--- config.mk ---
export PLATFORM = ihp-sg13g2
export DESIGN_NAME = dual_req_bram_arbiter_flat
export DESIGN_NICKNAME = d
export VERILOG_FILES = /design/src/rtl/dual_req_bram_arbiter_if.sv /design/src/rtl/dual_req_bram_arbiter.sv /design/src/flat_wrapper.sv
export SDC_FILE = /design/constraint.sdc
export NUM_CORES = 1
export LEC_CHECK = 0
export ABC_CLOCK_PERIOD_IN_PS = 8000
export BUFFER_PORTS_ARGS = -buffer_cell sg13g2_buf_2
export CAP_MARGIN = 0
export CORE_MARGIN = 25
export CORE_UTILIZATION = 55
export DETAILED_ROUTE_END_ITERATION = 8
export PLACE_DENSITY = 0.87
export SLEW_MARGIN = 25
export SYNTH_ARGS = -nofsm -noshare
export SYNTH_HDL_FRONTEND = slang
export SYNTH_SLANG_ARGS = --single-unit
export TNS_END_PERCENT = 100
--- constraint.sdc ---
create_clock -name clk -period 8 [get_ports clk]
set_input_delay 1.6 -clock clk [delete_from_list [all_inputs] [get_ports clk]]
set_output_delay 1.6 -clock clk [all_outputs]
set_load 0.03 [all_outputs]
--- src/rtl/dual_req_bram_arbiter_if.sv ---
// Requester and BRAM-side signal bundle for dual_req_bram_arbiter.
// slave  : the arbiter's view (requester inputs in, BRAM read data in).
// master : the surrounding datapath's view (requesters plus BRAM instance).
interface dual_req_bram_arbiter_if #(
  parameter int ADDR_WIDTH = 10,
  parameter int DATA_WIDTH = 32
);
  // Requester 0
  logic                  i_run_0;
  logic                  i_mode_0;
  logic [ADDR_WIDTH-1:0] i_bramAddr_0;
  logic [DATA_WIDTH-1:0] i_write_data_0;
  logic                  o_idle_0;
  logic                  o_done_0;
  logic                  o_read_0;
  logic                  o_write_0;
  logic                  o_read_valid_0;
  logic [DATA_WIDTH-1:0] o_read_data_0;

  // Requester 1
  logic                  i_run_1;
  logic                  i_mode_1;
  logic [ADDR_WIDTH-1:0] i_bramAddr_1;
  logic [DATA_WIDTH-1:0] i_write_data_1;
  logic                  o_idle_1;
  logic                  o_done_1;
  logic                  o_read_1;
  logic                  o_write_1;
  logic                  o_read_valid_1;
  logic [DATA_WIDTH-1:0] o_read_data_1;

  // Shared single-port BRAM
  logic                  o_bram_en;
  logic                  o_bram_we;
  logic [ADDR_WIDTH-1:0] o_bram_addr;
  logic [DATA_WIDTH-1:0] o_bram_wdata;
  logic [DATA_WIDTH-1:0] i_bram_rdata;

  modport slave (
    input  i_run_0, i_mode_0, i_bramAddr_0, i_write_data_0,
    input  i_run_1, i_mode_1, i_bramAddr_1, i_write_data_1,
    input  i_bram_rdata,
    output o_idle_0, o_done_0, o_read_0, o_write_0, o_read_valid_0, o_read_data_0,
    output o_idle_1, o_done_1, o_read_1, o_write_1, o_read_valid_1, o_read_data_1,
    output o_bram_en, o_bram_we, o_bram_addr, o_bram_wdata
  );

  modport master (
    output i_run_0, i_mode_0, i_bramAddr_0, i_write_data_0,
    output i_run_1, i_mode_1, i_bramAddr_1, i_write_data_1,
    output i_bram_rdata,
    input  o_idle_0, o_done_0, o_read_0, o_write_0, o_read_valid_0, o_read_data_0,
    input  o_idle_1, o_done_1, o_read_1, o_write_1, o_read_valid_1, o_read_data_1,
    input  o_bram_en, o_bram_we, o_bram_addr, o_bram_wdata
  );
endinterface

--- src/rtl/dual_req_bram_arbiter.sv ---
// Two-requester arbiter in front of one single-port BRAM (1-cycle read latency).
// Each requester owns a one-deep request slot; the FSM serves one slot at a
// time (IDLE -> ACCESS -> [WAIT] -> DONE) and breaks ties round-robin.
// Build option: define ARB_FIXED_PRIO_EN to make requester 0 win every tie
// (the round-robin pointer is then held at 0).
module dual_req_bram_arbiter #(
  parameter int ADDR_WIDTH = 10,
  parameter int DATA_WIDTH = 32
) (
  input  logic                    clk,
  input  logic                    reset,
  dual_req_bram_arbiter_if.slave  bus
);

  typedef enum logic [1:0] {
    S_IDLE   = 2'd0,
    S_ACCESS = 2'd1,
    S_WAIT   = 2'd2,
    S_DONE   = 2'd3
  } state_t;

  state_t                r_state;
  logic                  r_g;       // slot currently granted
  logic                  r_rr;      // tie-break winner for the next arbitration
  logic [1:0]            r_pend;
  logic [1:0]            r_mode;
  logic [ADDR_WIDTH-1:0] r_addr  [2];
  logic [DATA_WIDTH-1:0] r_wdata [2];
  logic [DATA_WIDTH-1:0] r_rdata [2];
  logic [1:0]            r_done;
  logic [1:0]            r_rvalid;

  logic [1:0]            w_run;
  logic [1:0]            w_mode;
  logic [ADDR_WIDTH-1:0] w_addr  [2];
  logic [DATA_WIDTH-1:0] w_wdata [2];
  logic                  w_retire;
  logic [1:0]            w_clear;
  logic [1:0]            w_read;
  logic [1:0]            w_write;
  logic                  w_bram_en;
  logic                  w_bram_we;
  logic [ADDR_WIDTH-1:0] w_bram_addr;
  logic [DATA_WIDTH-1:0] w_bram_wdata;

  assign w_run      = {bus.i_run_1,  bus.i_run_0};
  assign w_mode     = {bus.i_mode_1, bus.i_mode_0};
  assign w_addr[0]  = bus.i_bramAddr_0;
  assign w_addr[1]  = bus.i_bramAddr_1;
  assign w_wdata[0] = bus.i_write_data_0;
  assign w_wdata[1] = bus.i_write_data_1;

  // The granted slot empties at the edge that enters S_DONE, so its requester
  // sees o_idle during the done cycle and may re-issue immediately.
  assign w_retire   = ((r_state == S_ACCESS) && r_mode[r_g]) || (r_state == S_WAIT);
  assign w_clear[0] = w_retire && (r_g == 1'b0);
  assign w_clear[1] = w_retire && (r_g == 1'b1);

  // Request slots: capture a new request only when the slot is empty.
  always_ff @(posedge clk or posedge reset) begin
    // NOTE: non-blocking (<=) throughout so every flop samples pre-edge values.
    if (reset) begin
      r_pend <= '0;
      r_mode <= '0;
      // NOTE: these capture arrays are a handful of flops, not a RAM, so they
      // are cleared with the rest of the state.
      for (int k = 0; k < 2; k++) begin
        r_addr[k]  <= '0;
        r_wdata[k] <= '0;
      end
    end else begin
      for (int k = 0; k < 2; k++) begin
        if (w_run[k] && !r_pend[k]) begin
          r_pend[k]  <= 1'b1;
          r_mode[k]  <= w_mode[k];
          r_addr[k]  <= w_addr[k];
          r_wdata[k] <= w_wdata[k];
        end else if (w_clear[k]) begin
          r_pend[k] <= 1'b0;
        end
      end
    end
  end

  // Arbitration FSM with registered done / read-valid / read-data outputs.
  always_ff @(posedge clk or posedge reset) begin
    if (reset) begin
      r_state  <= S_IDLE;
      r_g      <= 1'b0;
      r_rr     <= 1'b0;
      r_done   <= '0;
      r_rvalid <= '0;
      r_rdata[0] <= '0;
      r_rdata[1] <= '0;
    end else begin
      r_done   <= '0;
      r_rvalid <= '0;
      case (r_state)
        S_IDLE: begin
          if (r_pend != 2'b00) begin
            r_state <= S_ACCESS;
            // With both pending the pointer decides; otherwise the lone one.
            r_g     <= (r_pend == 2'b11) ? r_rr : r_pend[1];
          end
        end
        S_ACCESS: begin
          if (r_mode[r_g]) begin
            r_state     <= S_DONE;
            r_done[r_g] <= 1'b1;
          end else begin
            r_state <= S_WAIT;
          end
        end
        S_WAIT: begin
          r_state       <= S_DONE;
          r_rdata[r_g]  <= bus.i_bram_rdata;
          r_done[r_g]   <= 1'b1;
          r_rvalid[r_g] <= 1'b1;
        end
        S_DONE: begin
          r_state <= S_IDLE;
`ifdef ARB_FIXED_PRIO_EN
          r_rr    <= 1'b0;
`else
          r_rr    <= ~r_g;
`endif
        end
        default: r_state <= S_IDLE;
      endcase
    end
  end

  // BRAM bus and per-requester activity flags, decoded from state and grant.
  always_comb begin
    // NOTE: every output gets a default first so no path can infer a latch.
    w_bram_en    = 1'b0;
    w_bram_we    = 1'b0;
    w_bram_addr  = '0;
    w_bram_wdata = '0;
    w_read       = '0;
    w_write      = '0;
    if (r_state == S_ACCESS) begin
      w_bram_en    = 1'b1;
      w_bram_we    = r_mode[r_g];
      w_bram_addr  = r_addr[r_g];
      w_bram_wdata = r_wdata[r_g];
      w_read[r_g]  = ~r_mode[r_g];
      w_write[r_g] = r_mode[r_g];
    end else if (r_state == S_WAIT) begin
      w_read[r_g]  = 1'b1;
    end
  end

  assign bus.o_bram_en      = w_bram_en;
  assign bus.o_bram_we      = w_bram_we;
  assign bus.o_bram_addr    = w_bram_addr;
  assign bus.o_bram_wdata   = w_bram_wdata;

  assign bus.o_idle_0       = ~r_pend[0];
  assign bus.o_done_0       = r_done[0];
  assign bus.o_read_0       = w_read[0];
  assign bus.o_write_0      = w_write[0];
  assign bus.o_read_valid_0 = r_rvalid[0];
  assign bus.o_read_data_0  = r_rdata[0];

  assign bus.o_idle_1       = ~r_pend[1];
  assign bus.o_done_1       = r_done[1];
  assign bus.o_read_1       = w_read[1];
  assign bus.o_write_1      = w_write[1];
  assign bus.o_read_valid_1 = r_rvalid[1];
  assign bus.o_read_data_1  = r_rdata[1];

endmodule

--- src/flat_wrapper.sv ---
// flat-port wrapper written by rule: the top's interface ports become plain ports
module dual_req_bram_arbiter_flat 
#(
  parameter int ADDR_WIDTH = 10,
  parameter int DATA_WIDTH = 32
)
  (clk, reset, bus_i_run_0, bus_i_mode_0, bus_i_bramAddr_0, bus_i_write_data_0, bus_i_run_1, bus_i_mode_1, bus_i_bramAddr_1, bus_i_write_data_1, bus_i_bram_rdata, bus_o_idle_0, bus_o_done_0, bus_o_read_0, bus_o_write_0, bus_o_read_valid_0, bus_o_read_data_0, bus_o_idle_1, bus_o_done_1, bus_o_read_1, bus_o_write_1, bus_o_read_valid_1, bus_o_read_data_1, bus_o_bram_en, bus_o_bram_we, bus_o_bram_addr, bus_o_bram_wdata);
  dual_req_bram_arbiter_if #(.ADDR_WIDTH(ADDR_WIDTH), .DATA_WIDTH(DATA_WIDTH)) bus_i ();
  input  logic clk;
  input  logic reset;
  input wire logic [$bits(bus_i.i_run_0)-1:0] bus_i_run_0;
  input wire logic [$bits(bus_i.i_mode_0)-1:0] bus_i_mode_0;
  input wire logic [$bits(bus_i.i_bramAddr_0)-1:0] bus_i_bramAddr_0;
  input wire logic [$bits(bus_i.i_write_data_0)-1:0] bus_i_write_data_0;
  input wire logic [$bits(bus_i.i_run_1)-1:0] bus_i_run_1;
  input wire logic [$bits(bus_i.i_mode_1)-1:0] bus_i_mode_1;
  input wire logic [$bits(bus_i.i_bramAddr_1)-1:0] bus_i_bramAddr_1;
  input wire logic [$bits(bus_i.i_write_data_1)-1:0] bus_i_write_data_1;
  input wire logic [$bits(bus_i.i_bram_rdata)-1:0] bus_i_bram_rdata;
  output wire logic [$bits(bus_i.o_idle_0)-1:0] bus_o_idle_0;
  output wire logic [$bits(bus_i.o_done_0)-1:0] bus_o_done_0;
  output wire logic [$bits(bus_i.o_read_0)-1:0] bus_o_read_0;
  output wire logic [$bits(bus_i.o_write_0)-1:0] bus_o_write_0;
  output wire logic [$bits(bus_i.o_read_valid_0)-1:0] bus_o_read_valid_0;
  output wire logic [$bits(bus_i.o_read_data_0)-1:0] bus_o_read_data_0;
  output wire logic [$bits(bus_i.o_idle_1)-1:0] bus_o_idle_1;
  output wire logic [$bits(bus_i.o_done_1)-1:0] bus_o_done_1;
  output wire logic [$bits(bus_i.o_read_1)-1:0] bus_o_read_1;
  output wire logic [$bits(bus_i.o_write_1)-1:0] bus_o_write_1;
  output wire logic [$bits(bus_i.o_read_valid_1)-1:0] bus_o_read_valid_1;
  output wire logic [$bits(bus_i.o_read_data_1)-1:0] bus_o_read_data_1;
  output wire logic [$bits(bus_i.o_bram_en)-1:0] bus_o_bram_en;
  output wire logic [$bits(bus_i.o_bram_we)-1:0] bus_o_bram_we;
  output wire logic [$bits(bus_i.o_bram_addr)-1:0] bus_o_bram_addr;
  output wire logic [$bits(bus_i.o_bram_wdata)-1:0] bus_o_bram_wdata;
  assign bus_i.i_run_0 = bus_i_run_0;
  assign bus_i.i_mode_0 = bus_i_mode_0;
  assign bus_i.i_bramAddr_0 = bus_i_bramAddr_0;
  assign bus_i.i_write_data_0 = bus_i_write_data_0;
  assign bus_i.i_run_1 = bus_i_run_1;
  assign bus_i.i_mode_1 = bus_i_mode_1;
  assign bus_i.i_bramAddr_1 = bus_i_bramAddr_1;
  assign bus_i.i_write_data_1 = bus_i_write_data_1;
  assign bus_i.i_bram_rdata = bus_i_bram_rdata;
  assign bus_o_idle_0 = bus_i.o_idle_0;
  assign bus_o_done_0 = bus_i.o_done_0;
  assign bus_o_read_0 = bus_i.o_read_0;
  assign bus_o_write_0 = bus_i.o_write_0;
  assign bus_o_read_valid_0 = bus_i.o_read_valid_0;
  assign bus_o_read_data_0 = bus_i.o_read_data_0;
  assign bus_o_idle_1 = bus_i.o_idle_1;
  assign bus_o_done_1 = bus_i.o_done_1;
  assign bus_o_read_1 = bus_i.o_read_1;
  assign bus_o_write_1 = bus_i.o_write_1;
  assign bus_o_read_valid_1 = bus_i.o_read_valid_1;
  assign bus_o_read_data_1 = bus_i.o_read_data_1;
  assign bus_o_bram_en = bus_i.o_bram_en;
  assign bus_o_bram_we = bus_i.o_bram_we;
  assign bus_o_bram_addr = bus_i.o_bram_addr;
  assign bus_o_bram_wdata = bus_i.o_bram_wdata;
  dual_req_bram_arbiter #(.ADDR_WIDTH(ADDR_WIDTH), .DATA_WIDTH(DATA_WIDTH)) u_core (.clk(clk), .reset(reset), .bus(bus_i));
endmodule
--- ihp-sg13g2_excerpts/config.mk ---
# From ihp-sg13g2/config.mk (excerpt)
# The design's config.mk overrides what is set with ?=.
export DONT_USE_CELLS += \
sg13g2_lgcp_1 \
sg13g2_sighold \
sg13g2_slgcp_1 \
sg13g2_dfrbp_2
export IO_PLACER_V ?= Metal2
export IO_PLACER_H ?= Metal3
export CORE_MARGIN ?= 17.5
export PLACE_DENSITY ?= 0.65
export MIN_ROUTING_LAYER    ?= Metal2
export MAX_ROUTING_LAYER    ?= Metal5
--- ihp-sg13g2_excerpts/tech.lef ---
# From ihp-sg13g2/lef/sg13g2_tech.lef (excerpt)
LAYER Metal1
  TYPE ROUTING ;
  DIRECTION HORIZONTAL ;
  PITCH 0.42 ;
  WIDTH 0.16 ;
END Metal1
LAYER Metal2
  TYPE ROUTING ;
  DIRECTION VERTICAL ;
  PITCH 0.48 ;
  WIDTH 0.20 ;
END Metal2
LAYER Metal3
  TYPE ROUTING ;
  DIRECTION HORIZONTAL ;
  PITCH 0.42 ;
  WIDTH 0.20 ;
END Metal3
LAYER Metal4
  TYPE ROUTING ;
  DIRECTION VERTICAL ;
  PITCH 0.48 ;
  WIDTH 0.20 ;
END Metal4
LAYER Metal5
  TYPE ROUTING ;
  DIRECTION HORIZONTAL ;
  PITCH 0.42 ;
  WIDTH 0.20 ;
END Metal5
# From ihp-sg13g2/lef/sg13g2_stdcell.lef (excerpt)
SITE CoreSite
  CLASS CORE ;
  SIZE 0.48 BY 3.78 ;
END CoreSite
--- ihp-sg13g2_excerpts/setRC.tcl ---
# From ihp-sg13g2/setRC.tcl (excerpt)
# kohm/um and pF/um, for estimates until the routed wires are extracted.
set_layer_rc -layer Metal2 -resistance 2.53519E-03 -capacitance 1.69121E-04
set_layer_rc -layer Metal3 -resistance 1.54329E-03 -capacitance 1.82832E-04
set_layer_rc -layer Metal4 -resistance 6.31424E-04 -capacitance 1.66454E-04
set_layer_rc -layer Metal5 -resistance 6.84051E-04 -capacitance 8.57431E-05
set_wire_rc -signal -resistance 2.07259E-03 -capacitance 1.73072E-04
set_wire_rc -clock -resistance 2.48603E-03 -capacitance 1.44812E-04
--- ihp-sg13g2_excerpts/cells.lib ---
/* An excerpt, not the whole library; the values are those that the flow read. Cells: for some kinds
   of gate, the type with the most total area after synthesis of the first run. Some cells of the
   worst setup path after synthesis of the first run are included. Delay tables are given for some
   arcs of that path. Where several tables fit an arc's edges, the slowest sets its delay; tables
   that set no delay on this path are left out. The other tables are samples, cut to their first
   index points. Everything else is left out. */
/* ihp-sg13g2/lib/sg13g2_stdcell_typ_1p20V_25C.lib */
library (sg13g2_stdcell_typ_1p20V_25C) {
  delay_model : table_lookup;
  capacitive_load_unit (1,pf);
  leakage_power_unit : "1pW";
  time_unit : "1ns";
  voltage_unit : "1V";
  nom_temperature : 25;
  nom_voltage : 1.2;
  operating_conditions (sg13g2_stdcell_typ_1p20V_25C) {
    process : 1;
    temperature : 25;
    voltage : 1.2;
  }
  power_lut_template (POWER_7x7ds1) {
    variable_1 : input_transition_time;
    variable_2 : total_output_net_capacitance;
  }
  lu_table_template (TIMING_DELAY_7x7ds1) {
    variable_1 : input_net_transition;
    variable_2 : total_output_net_capacitance;
  }
  power_lut_template (passive_POWER_7x1ds1) {
    variable_1 : input_transition_time;
  }
  cell (sg13g2_a21oi_1) {
    area : 9.072;
    pin (Y) {
      direction : "output";
      function : "!((A1*A2)+B1)";
      max_capacitance : 0.3;
      timing () {
        related_pin : "B1";
        timing_sense : negative_unate;
        timing_type : combinational;
        when : "(A1 * !A2)";
        cell_rise (TIMING_DELAY_7x7ds1) {
          index_1 ("0.0186, 0.0966, 0.174, 0.3294, 0.6408, 1.263, 2.5074");
          index_2 ("0.001, 0.0234, 0.039, 0.0648, 0.108, 0.18, 0.3");
          values ( \
            "0.0442518, 0.177882, 0.26846, 0.41776, 0.667508, 1.08338, 1.7764", \
            "0.0714742, 0.213119, 0.303945, 0.453705, 0.703854, 1.11994, 1.81422", \
            "0.0880628, 0.246723, 0.338496, 0.488213, 0.738568, 1.15557, 1.84807", \
            "0.110441, 0.306734, 0.407092, 0.56081, 0.811394, 1.22783, 1.92065", \
            "0.141166, 0.397947, 0.520893, 0.695059, 0.958079, 1.3774, 2.0701", \
            "0.181362, 0.523613, 0.681658, 0.900786, 1.2082, 1.66193, 2.36418", \
            "0.233712, 0.687653, 0.901985, 1.1898, 1.58521, 2.13159, 2.91669" \
          );
        }
      }
    }
    pin (A1) {
      direction : "input";
      capacitance : 0.00301392;
    }
    pin (A2) {
      direction : "input";
      capacitance : 0.00304949;
    }
    pin (B1) {
      direction : "input";
      capacitance : 0.00287829;
    }
  }
  cell (sg13g2_buf_2) {
    area : 9.072;
    pin (X) {
      direction : "output";
      function : "A";
      max_capacitance : 0.6;
      timing () {
        related_pin : "A";
        timing_sense : positive_unate;
        timing_type : combinational;
        cell_fall (TIMING_DELAY_7x7ds1) {
          index_1 ("0.0186, 0.0966, 0.174, 0.3294, 0.6408, 1.263, 2.5074");
          index_2 ("0.001, 0.0468, 0.078, 0.1296, 0.216, 0.36, 0.6");
          values ( \
            "0.0610477, 0.122568, 0.157706, 0.215185, 0.311077, 0.470558, 0.736255", \
            "0.0973287, 0.160149, 0.195372, 0.252816, 0.348678, 0.508213, 0.773823", \
            "0.121182, 0.185907, 0.221283, 0.278717, 0.374545, 0.533945, 0.799671", \
            "0.154834, 0.224317, 0.259635, 0.317004, 0.4127, 0.572011, 0.837483", \
            "0.200369, 0.278554, 0.314848, 0.371552, 0.466412, 0.625818, 0.890958", \
            "0.25536, 0.348347, 0.386094, 0.442896, 0.537948, 0.696205, 0.961124", \
            "0.323575, 0.436744, 0.478766, 0.539276, 0.635419, 0.794093, 1.05872" \
          );
        }
      }
    }
    pin (A) {
      direction : "input";
      capacitance : 0.00261926;
    }
  }
  cell (sg13g2_dfrbpq_1) {
    area : 48.9888;
    cell_leakage_power : 510.516;
    pin (Q) {
      direction : "output";
      function : "IQ";
      max_capacitance : 0.3;
    }
    pin (CLK) {
      direction : "input";
      capacitance : 0.00276968;
      internal_power () {
        rise_power (passive_POWER_7x1ds1) {
          index_1 ("0.0186, 0.0966, 0.174");
          values ( \
            "0.0110468, 0.0106605, 0.0106869" \
          );
        }
      }
    }
    pin (D) {
      direction : "input";
      capacitance : 0.00141962;
    }
    pin (RESET_B) {
      direction : "input";
      capacitance : 0.00508666;
    }
    ff (IQ,IQN) {
      clear : "RESET_B'";
      clocked_on : "CLK";
      next_state : "D";
    }
  }
  cell (sg13g2_mux2_1) {
    area : 18.144;
    cell_leakage_power : 246.339;
    pin (X) {
      direction : "output";
      function : "(!S*A0)+(S*A1)";
      max_capacitance : 0.3;
      internal_power () {
        related_pin : "S";
        rise_power (POWER_7x7ds1) {
          index_1 ("0.0186, 0.0966");
          index_2 ("0.001, 0.0234");
          values ( \
            "0.00907677, 0.00945737", \
            "0.00898543, 0.00934673" \
          );
        }
      }
    }
    pin (A0) {
      direction : "input";
      capacitance : 0.00278055;
    }
    pin (A1) {
      direction : "input";
      capacitance : 0.00288461;
    }
    pin (S) {
      direction : "input";
      capacitance : 0.00505031;
    }
  }
  cell (sg13g2_nand2_1) {
    area : 7.2576;
    cell_leakage_power : 81.2456;
    pin (Y) {
      direction : "output";
      function : "!(A*B)";
      max_capacitance : 0.3;
    }
    pin (A) {
      direction : "input";
      capacitance : 0.00288593;
    }
    pin (B) {
      direction : "input";
      capacitance : 0.00297812;
    }
  }
}
Cells and area after synthesis of the first run, for the excerpt's cell types --
Instances and area:
- dfrbpq_1 | number 160, total area 7838.2 um^2
- mux2_1 | number 150, total area 2721.6 um^2
- nand2_1 | number 88, total area 638.7 um^2
- a21oi_1 | number 48, total area 435.5 um^2
- buf_2 | number 17, total area 154.2 um^2
- other types (15) | number 49, total area 606.0 um^2
- total | number 512, total area 12394.1 um^2

Cell delays on the worst setup path before layout of the first run --
OpenSTA, ideal clock, no wires.
Launch: path kind register to output, launch clock arrival 0.0000 ns
Arc by arc:
- dfrbpq_1 | arc CLK -> Q, edge in and out rise -> fall, slew at the input 0.0000 ns, fanout 1, output load 0.0036 pF, cell delay 0.1515 ns
- buf_4 | arc A -> X, edge in and out fall -> fall, slew at the input 0.0218 ns, fanout 7, output load 0.0179 pF, cell delay 0.0757 ns
- nand2b_1 | arc A_N -> Y, edge in and out fall -> fall, slew at the input 0.0288 ns, fanout 4, output load 0.0117 pF, cell delay 0.1127 ns
- buf_2 | arc A -> X, edge in and out fall -> fall, slew at the input 0.0806 ns, fanout 10, output load 0.0272 pF, cell delay 0.1256 ns
- buf_2 | arc A -> X, edge in and out fall -> fall, slew at the input 0.0548 ns, fanout 10, output load 0.0287 pF, cell delay 0.1154 ns
- a21oi_1 | arc B1 -> Y, edge in and out fall -> rise, slew at the input 0.0564 ns, fanout 1, output load 0.0300 pF, cell delay 0.2334 ns
At the end point: arrival time 0.8143 ns, required time 6.4000 ns, path slack 5.5857 ns

==> run metrics, run 1 <==
CTS Buf Count=between 40 and 50; CP arrival=between 1.5 and 2 ns; Avg Cell Area, Syn=24.2 um2; routed len/inst=around 35 um; RSZ-0062 raised after global routing=false; DR iter-0 viols=approximately 280; Mapped Area=12400 um2; synth unique cells=20; PortBufs=between 200 and 250; Leak Pwr=roughly 530 nW; Pwr Density=around 230 nW/um2; count of clock tree sinks=between 150 and 200; Setup WS pre-CTS=4.86 ns; largest incremental delay on the critical path=approximately 0.24 ns; largest net degree at the start of global routing=17; Setup-failing EPs final=0; yosys warns=1; Clock Pin Slew Worst Setup and Hold Paths=about 0.030 ns; initial antenna violation count=0; Required @ worst endpoint=approximately 6.4 ns; clock root cell=buf_8; Metal3 wire length=14000 um; Initial DRT Pass Iterations=4; net total in the final layout=around 950; Tmin final=3.27 ns; Syn Nets=634; Rel. slew slack=0.894; post-synth top area share=0.632; synth top area cells=dfrbpq_1, mux2_1, nand2_1; Reg-to-Reg End=u_core.r_addr[12]; final hold vios=0; total power=0.00373 W; CP cell instances=nand2b_1 > buf_1 > buf_1 > buf_1 > buf_1 > a21oi_1 > buf_2; drt drc=0; CP most frequent cell=buf_1; DIE WIDTH=between 200 and 250 um; Crit path depth=7; number of setup buffers added after CTS=0; Worst-Margin Slew=approximately 0.27 ns; core box area=roughly 22000 um2; max-fanout violation count=1; crit path from=u_core.r_state[1]; CTS tree=built; Metal4 wire length=637 um; critical path type=register to primary output; FF-to-FF path depth=6; Crit. End Element=primary output; clk buf depth=3; Seq cells post-synth=160; gpl congestion=about 0.63; sequential area share after synthesis=0.632; Metal2 wire length=~15000 um; Crit-path slowest cell=dfrbpq_1; Die ar.=roughly 40000 um2; Setup Skew=approximately 0.016 ns; fin util=0.728; Post-DRT Antenna Nets=0; HP Class=register to register; Fmax=305 MHz; Final WS setup=around 4.7 ns; reg-to-reg slack, setup=roughly 6.3 ns; total gr overflow=0; max_cap viols=0; setup TNS=0 ns; Detailed Route WL=between 20000 and 30000 um; Ant. Diodes=0; vias in the first global route=~5400; worst-path fanout max=8; Die Span Y=roughly 200 um; Max VDD drop=2.09 mV; Final Max Tran Viols=0; GRT Overall Usage=0.0970; hold-fix buffers at CTS=0; Final Cycle Share=0.409; Initial Util=0.563; worst setup path endpoint=bus_o_bram_addr[2]; CTS H-tree depth=5; tap cells=0; WP buf/inv=5; status=finished with violations; type of origin of the critical path=register; start of the worst register-to-register path=u_core.r_pend[0]; share of layout cells above drive strength 1=0.349; DR vias=approximately 5000; synthesized instance count=slightly above 500; first-pass GRT wire length=roughly 43000 um; Largest delay share family, worst path=buffers and inverters; Post-CTS Resized=0; Worst-Skew Late Latency=~0.37 ns; area leader, netlist=dfrbpq_1; violated checks=max-fanout violations; Final HPWL DP=~23000 um; num rows=39; Ports=240; Vias/cell=approximately 6; Area Growth Syn to Fin=29.3%
worst register-to-register path, stage by stage (launching register included):
cell      delay [ns]
dfrbpq_1        0.23
nor2b_1         0.20
buf_1           0.23
buf_1           0.24
buf_1           0.23
buf_1           0.26
mux2_1          0.21
cell usage in the layout, fill, tap and decap left out:
| cell type | instances |
|---|---|
| or2_1 | 4 |
| nor2b_1 | 2 |
| buf_8 | 33 |
| dfrbpq_1 | 160 |
| a21oi_1 | 48 |
| mux2_1 | 150 |
| nand2_1 | 88 |
| a22oi_1 | 1 |
| inv_2 | 1 |
| nor3_1 | 1 |
| buf_16 | 16 |
| buf_1 | 65 |
| inv_1 | 5 |
| buf_2 | 239 |
| nor2_1 | 6 |
| and2_1 | 2 |
| nand3b_1 | 2 |
| nand2b_1 | 3 |
| o21ai_1 | 3 |
metal layers:
metal | vias to the layer above | track usage | share of wire
Metal3 | 119 | 0.163 | 0.48
Metal2 | 2346 | 0.230 | 0.50
Metal5 | - | 0 | 0.00014
Metal1 | 2531 | - | -
Metal4 | 2 | 0.00202 | 0.022
synth_stat cells, drive strengths merged:
master,instances
o21ai,3
a21oi,48
a22oi,1
or2,4
nor3,1
nor2,6
nor2b,2
inv,6
and2,2
nand2,88
mux2,150
nand3b,2
buf,36
dfrbpq,160
nand2b,3
how the worst min path moves through the flow:
stage,end,depth (start not counted),from
global route,u_core.r_rr,2,u_core.r_rr
CTS,u_core.r_rr,2,u_core.r_rr
finish,u_core.r_rr,2,u_core.r_rr
global placement,u_core.r_rr,2,u_core.r_rr
floorplan,u_core.r_rr,2,u_core.r_rr
detailed placement,u_core.r_rr,2,u_core.r_rr
final cells by class:
cell class | count | area, um2
multi-input combinational | 310 | 4010
inverter | 6 | 34.5
timing repair buffer | 304 | 2640
fill | 847 | 5980
sequential | 160 | 7840
clock buffer | 49 | 1500
flip-flops by register name (all words and copies together), names as in the netlist:
name	cells
u_core.r_pend	2
u_core.r_rr	1
u_core.r_rvalid	2
u_core.r_addr	20
u_core.r_wdata	64
u_core.r_mode	2
u_core.r_g	1
u_core.r_state	2
u_core.bus.o_read_data_1	32
u_core.r_done	2
u_core.bus.o_read_data_0	32
report_power, final:
group          internal [W]  total [W]  switching [W]
logic              0.000474    0.00109       0.000616
registers           0.00163    0.00179       0.000156
clock network      0.000592   0.000851       0.000258
metrics by stage:
stage	instances	hold slack, ns	instance area (um2)
final	829	0.287	16000
after global routing	829	0.304	16000
after CTS	829	0.286	16000
after detailed placement	780	0.279	14500
after global placement	780	0.275	14500
after floorplan	512	0.263	12400
logic make-up (layout without fill, tap and decap cells):
logic type	after synthesis	after routing	synth area share
buf+inv	42	359	0.0439
simple gates	108	108	0.0659
compound gates	52	52	0.0382
mux	150	150	0.220
flops	160	160	0.632
No activity file was read; power rests on OpenSTA's default activity.
==> inputs of run 2 (changes only) <==
--- a/config.mk
+++ b/config.mk
@@ -5,13 +5,13 @@
 export SDC_FILE = /design/constraint.sdc
 export NUM_CORES = 1
 export LEC_CHECK = 0
-export ABC_CLOCK_PERIOD_IN_PS = 8000
+export ABC_CLOCK_PERIOD_IN_PS = 2850
 export BUFFER_PORTS_ARGS = -buffer_cell sg13g2_buf_2
 export CAP_MARGIN = 0
 export CORE_MARGIN = 25
-export CORE_UTILIZATION = 55
+export CORE_UTILIZATION = 46
 export DETAILED_ROUTE_END_ITERATION = 8
-export PLACE_DENSITY = 0.87
+export PLACE_DENSITY = 0.77
 export SLEW_MARGIN = 25
 export SYNTH_ARGS = -nofsm -noshare
 export SYNTH_HDL_FRONTEND = slang
==> constraint.sdc (replaced) <==
create_clock -name clk -period 2.85 [get_ports clk]
set_input_delay 0.57 -clock clk [delete_from_list [all_inputs] [get_ports clk]]
set_output_delay 0.57 -clock clk [all_outputs]
set_load 0.03 [all_outputs]
==> run metrics, run 2 (synthesized netlist as in run 1, its figures left out) <==
status=finished with violations; violated checks=max-fanout violations; Metal3 wire length=15100 um; max FFs per register=64; Post-DRT Antenna Nets=0; Final Cycle Share=0.781; PortBufs=239; net total in the final layout=around 960; DR iter-0 viols=roughly 230; final cell count without fillers=~830; Pwr Density=approximately 650 nW/um2; Initial DRT Pass Iterations=4; Tmin final=about 2.2 ns; Worst-Skew Late Latency=0.37 ns; Worst-Margin Slew=~0.39 ns; critical path type=register to primary output; WP buf/inv=4; tap cells=0; CP cell instances=nand2b_1 > buf_1 > buf_1 > buf_1 > a21oi_1 > buf_2; worst-path fanout max=8; Fmax=roughly 450 MHz; CTS H-tree depth=5; clk buf depth=3; Final Max Tran Viols=0; RSZ-0062 raised after global routing=false; vias in the first global route=between 5000 and 6000; Metal4 wire length=357 um; final hold vios=0; P_sw=0.00286 W; Seq pwr share=0.479; count of clock tree sinks=160; Ports=240; Final HPWL DP=~24000 um; number of setup buffers added after CTS=0; Max VDD drop=7.97 mV; num rows=43; Crit. End Element=primary output; CP most frequent cell=buf_1; HP Class=register to register; P_int=0.00758 W; DR vias=about 4900; largest net degree at the start of global routing=17; most frequent cells in the layout=buf_2, dfrbpq_1, mux2_1; Initial Util=0.466; Setup WS pre-CTS=roughly 0.95 ns; CP arrival=about 1.7 ns; Setup Skew=between 0.005 and 0.006 ns; Largest delay share family, worst path=buffers and inverters; Required @ worst endpoint=between 2 and 2.5 ns; max_cap viols=0; max-fanout violation count=1; Die ar.=45900 um2; Detailed Route WL=29300 um; Crit-path slowest cell=dfrbpq_1; clock network power share=0.229; Ant. Diodes=0; core box area=26600 um2; Clock Pin Slew Worst Setup and Hold Paths=around 0.030 ns; setup TNS=0 ns; drt drc=0; GRT Overall Usage=0.0849; switch share=0.274; DIE WIDTH=about 210 um; Leak Pwr=802 nW; routed len/inst=about 35 um; Metal2 wire length=13800 um; Rel. slew slack=0.842; register bank with the most flops=u_core.r_wdata; Die Span Y=214 um; total gr overflow=0; Vias/cell=5.84; Setup-failing EPs final=0; clock root cell=buf_8; hold-fix buffers at CTS=0; initial antenna violation count=0; Final WS setup=between 0.6 and 0.7 ns; largest incremental delay on the critical path=around 0.24 ns; type of origin of the critical path=register; Post-CTS Resized=0; leading cell type in the layout, fill and taps excluded=buf_2; first-pass GRT wire length=about 43000 um; share of layout cells above drive strength 1=0.348; gpl congestion=0.608; Gate power share=0.292; CTS Buf Count=slightly below 50; Area Growth Syn to Fin=29.6%; CTS tree=built; placed cells=~780
==> run 2: power by group through the flow <==
stage / Sequential [W] / Clock, W / Combinational [W]
5_1_grt: 0.00510 / 0.00251 / 0.00327
4_1_cts: 0.00501 / 0.00242 / 0.00307
3_5_place_dp: 0.00502 / 0 / 0.00305
2_1_floorplan: 0.00531 / 0 / 0.00174
3_3_place_gp: 0.00498 / 0 / 0.00300
6_report: 0.00500 / 0.00239 / 0.00305
==> run 2: through the flow <==
step | power [W] | instance area, um2 | util | hold slack, ns
detailed placement | 0.00807 | 14600 | 0.547 | 0.300
global placement | 0.00798 | 14600 | 0.547 | 0.273
global route | 0.0109 | 16100 | 0.604 | 0.325
floorplan | 0.00706 | 12400 | - | 0.263
CTS | 0.0105 | 16100 | 0.604 | 0.308
finish | 0.0104 | 16100 | 0.604 | 0.308
==> run 2: metal layers <==
| metal | global-route usage | up-vias | share of wire |
|---|---|---|---|
| Metal1 | - | 2521 | - |
| Metal2 | 0.187 | 2274 | 0.47 |
| Metal5 | 0 | - | 0 |
| Metal3 | 0.154 | 67 | 0.52 |
| Metal4 | 0.000967 | 0 | 0.012 |
==> run 2: worst paths after layout <==
path	cells after the start	end	from	slack, ns
setup / recovery	6	bus_o_bram_addr[5]	u_core.r_state[0]	0.63
hold reg to reg	2	u_core.r_rr	u_core.r_rr	0.31
setup reg to reg	5	u_core.bus.o_read_data_0[22]	u_core.r_state[0]	1.17
max in group asynchronous	5	u_core.r_wdata[0]	reset	1.59
min in group asynchronous	3	u_core.bus.o_read_data_0[30]	reset	0.65
hold / removal	2	u_core.r_rr	u_core.r_rr	0.31
==> run 2: worst reg2reg max path, stage by stage (launching register included) <==
cell and delay (ns):
dfrbpq_1 0.22, nand2b_1 0.22, nor2_1 0.37, buf_1 0.27, buf_1 0.26, mux2_1 0.22
==> run 2: layout make-up <==
type	instances	area, um2
Multi-Input combinational cell	310	4010
Timing Repair Buffer	308	2670
Sequential cell	160	7840
Clock buffer	49	1500
Fill cell	1261	10500
Inverter	6	36.3
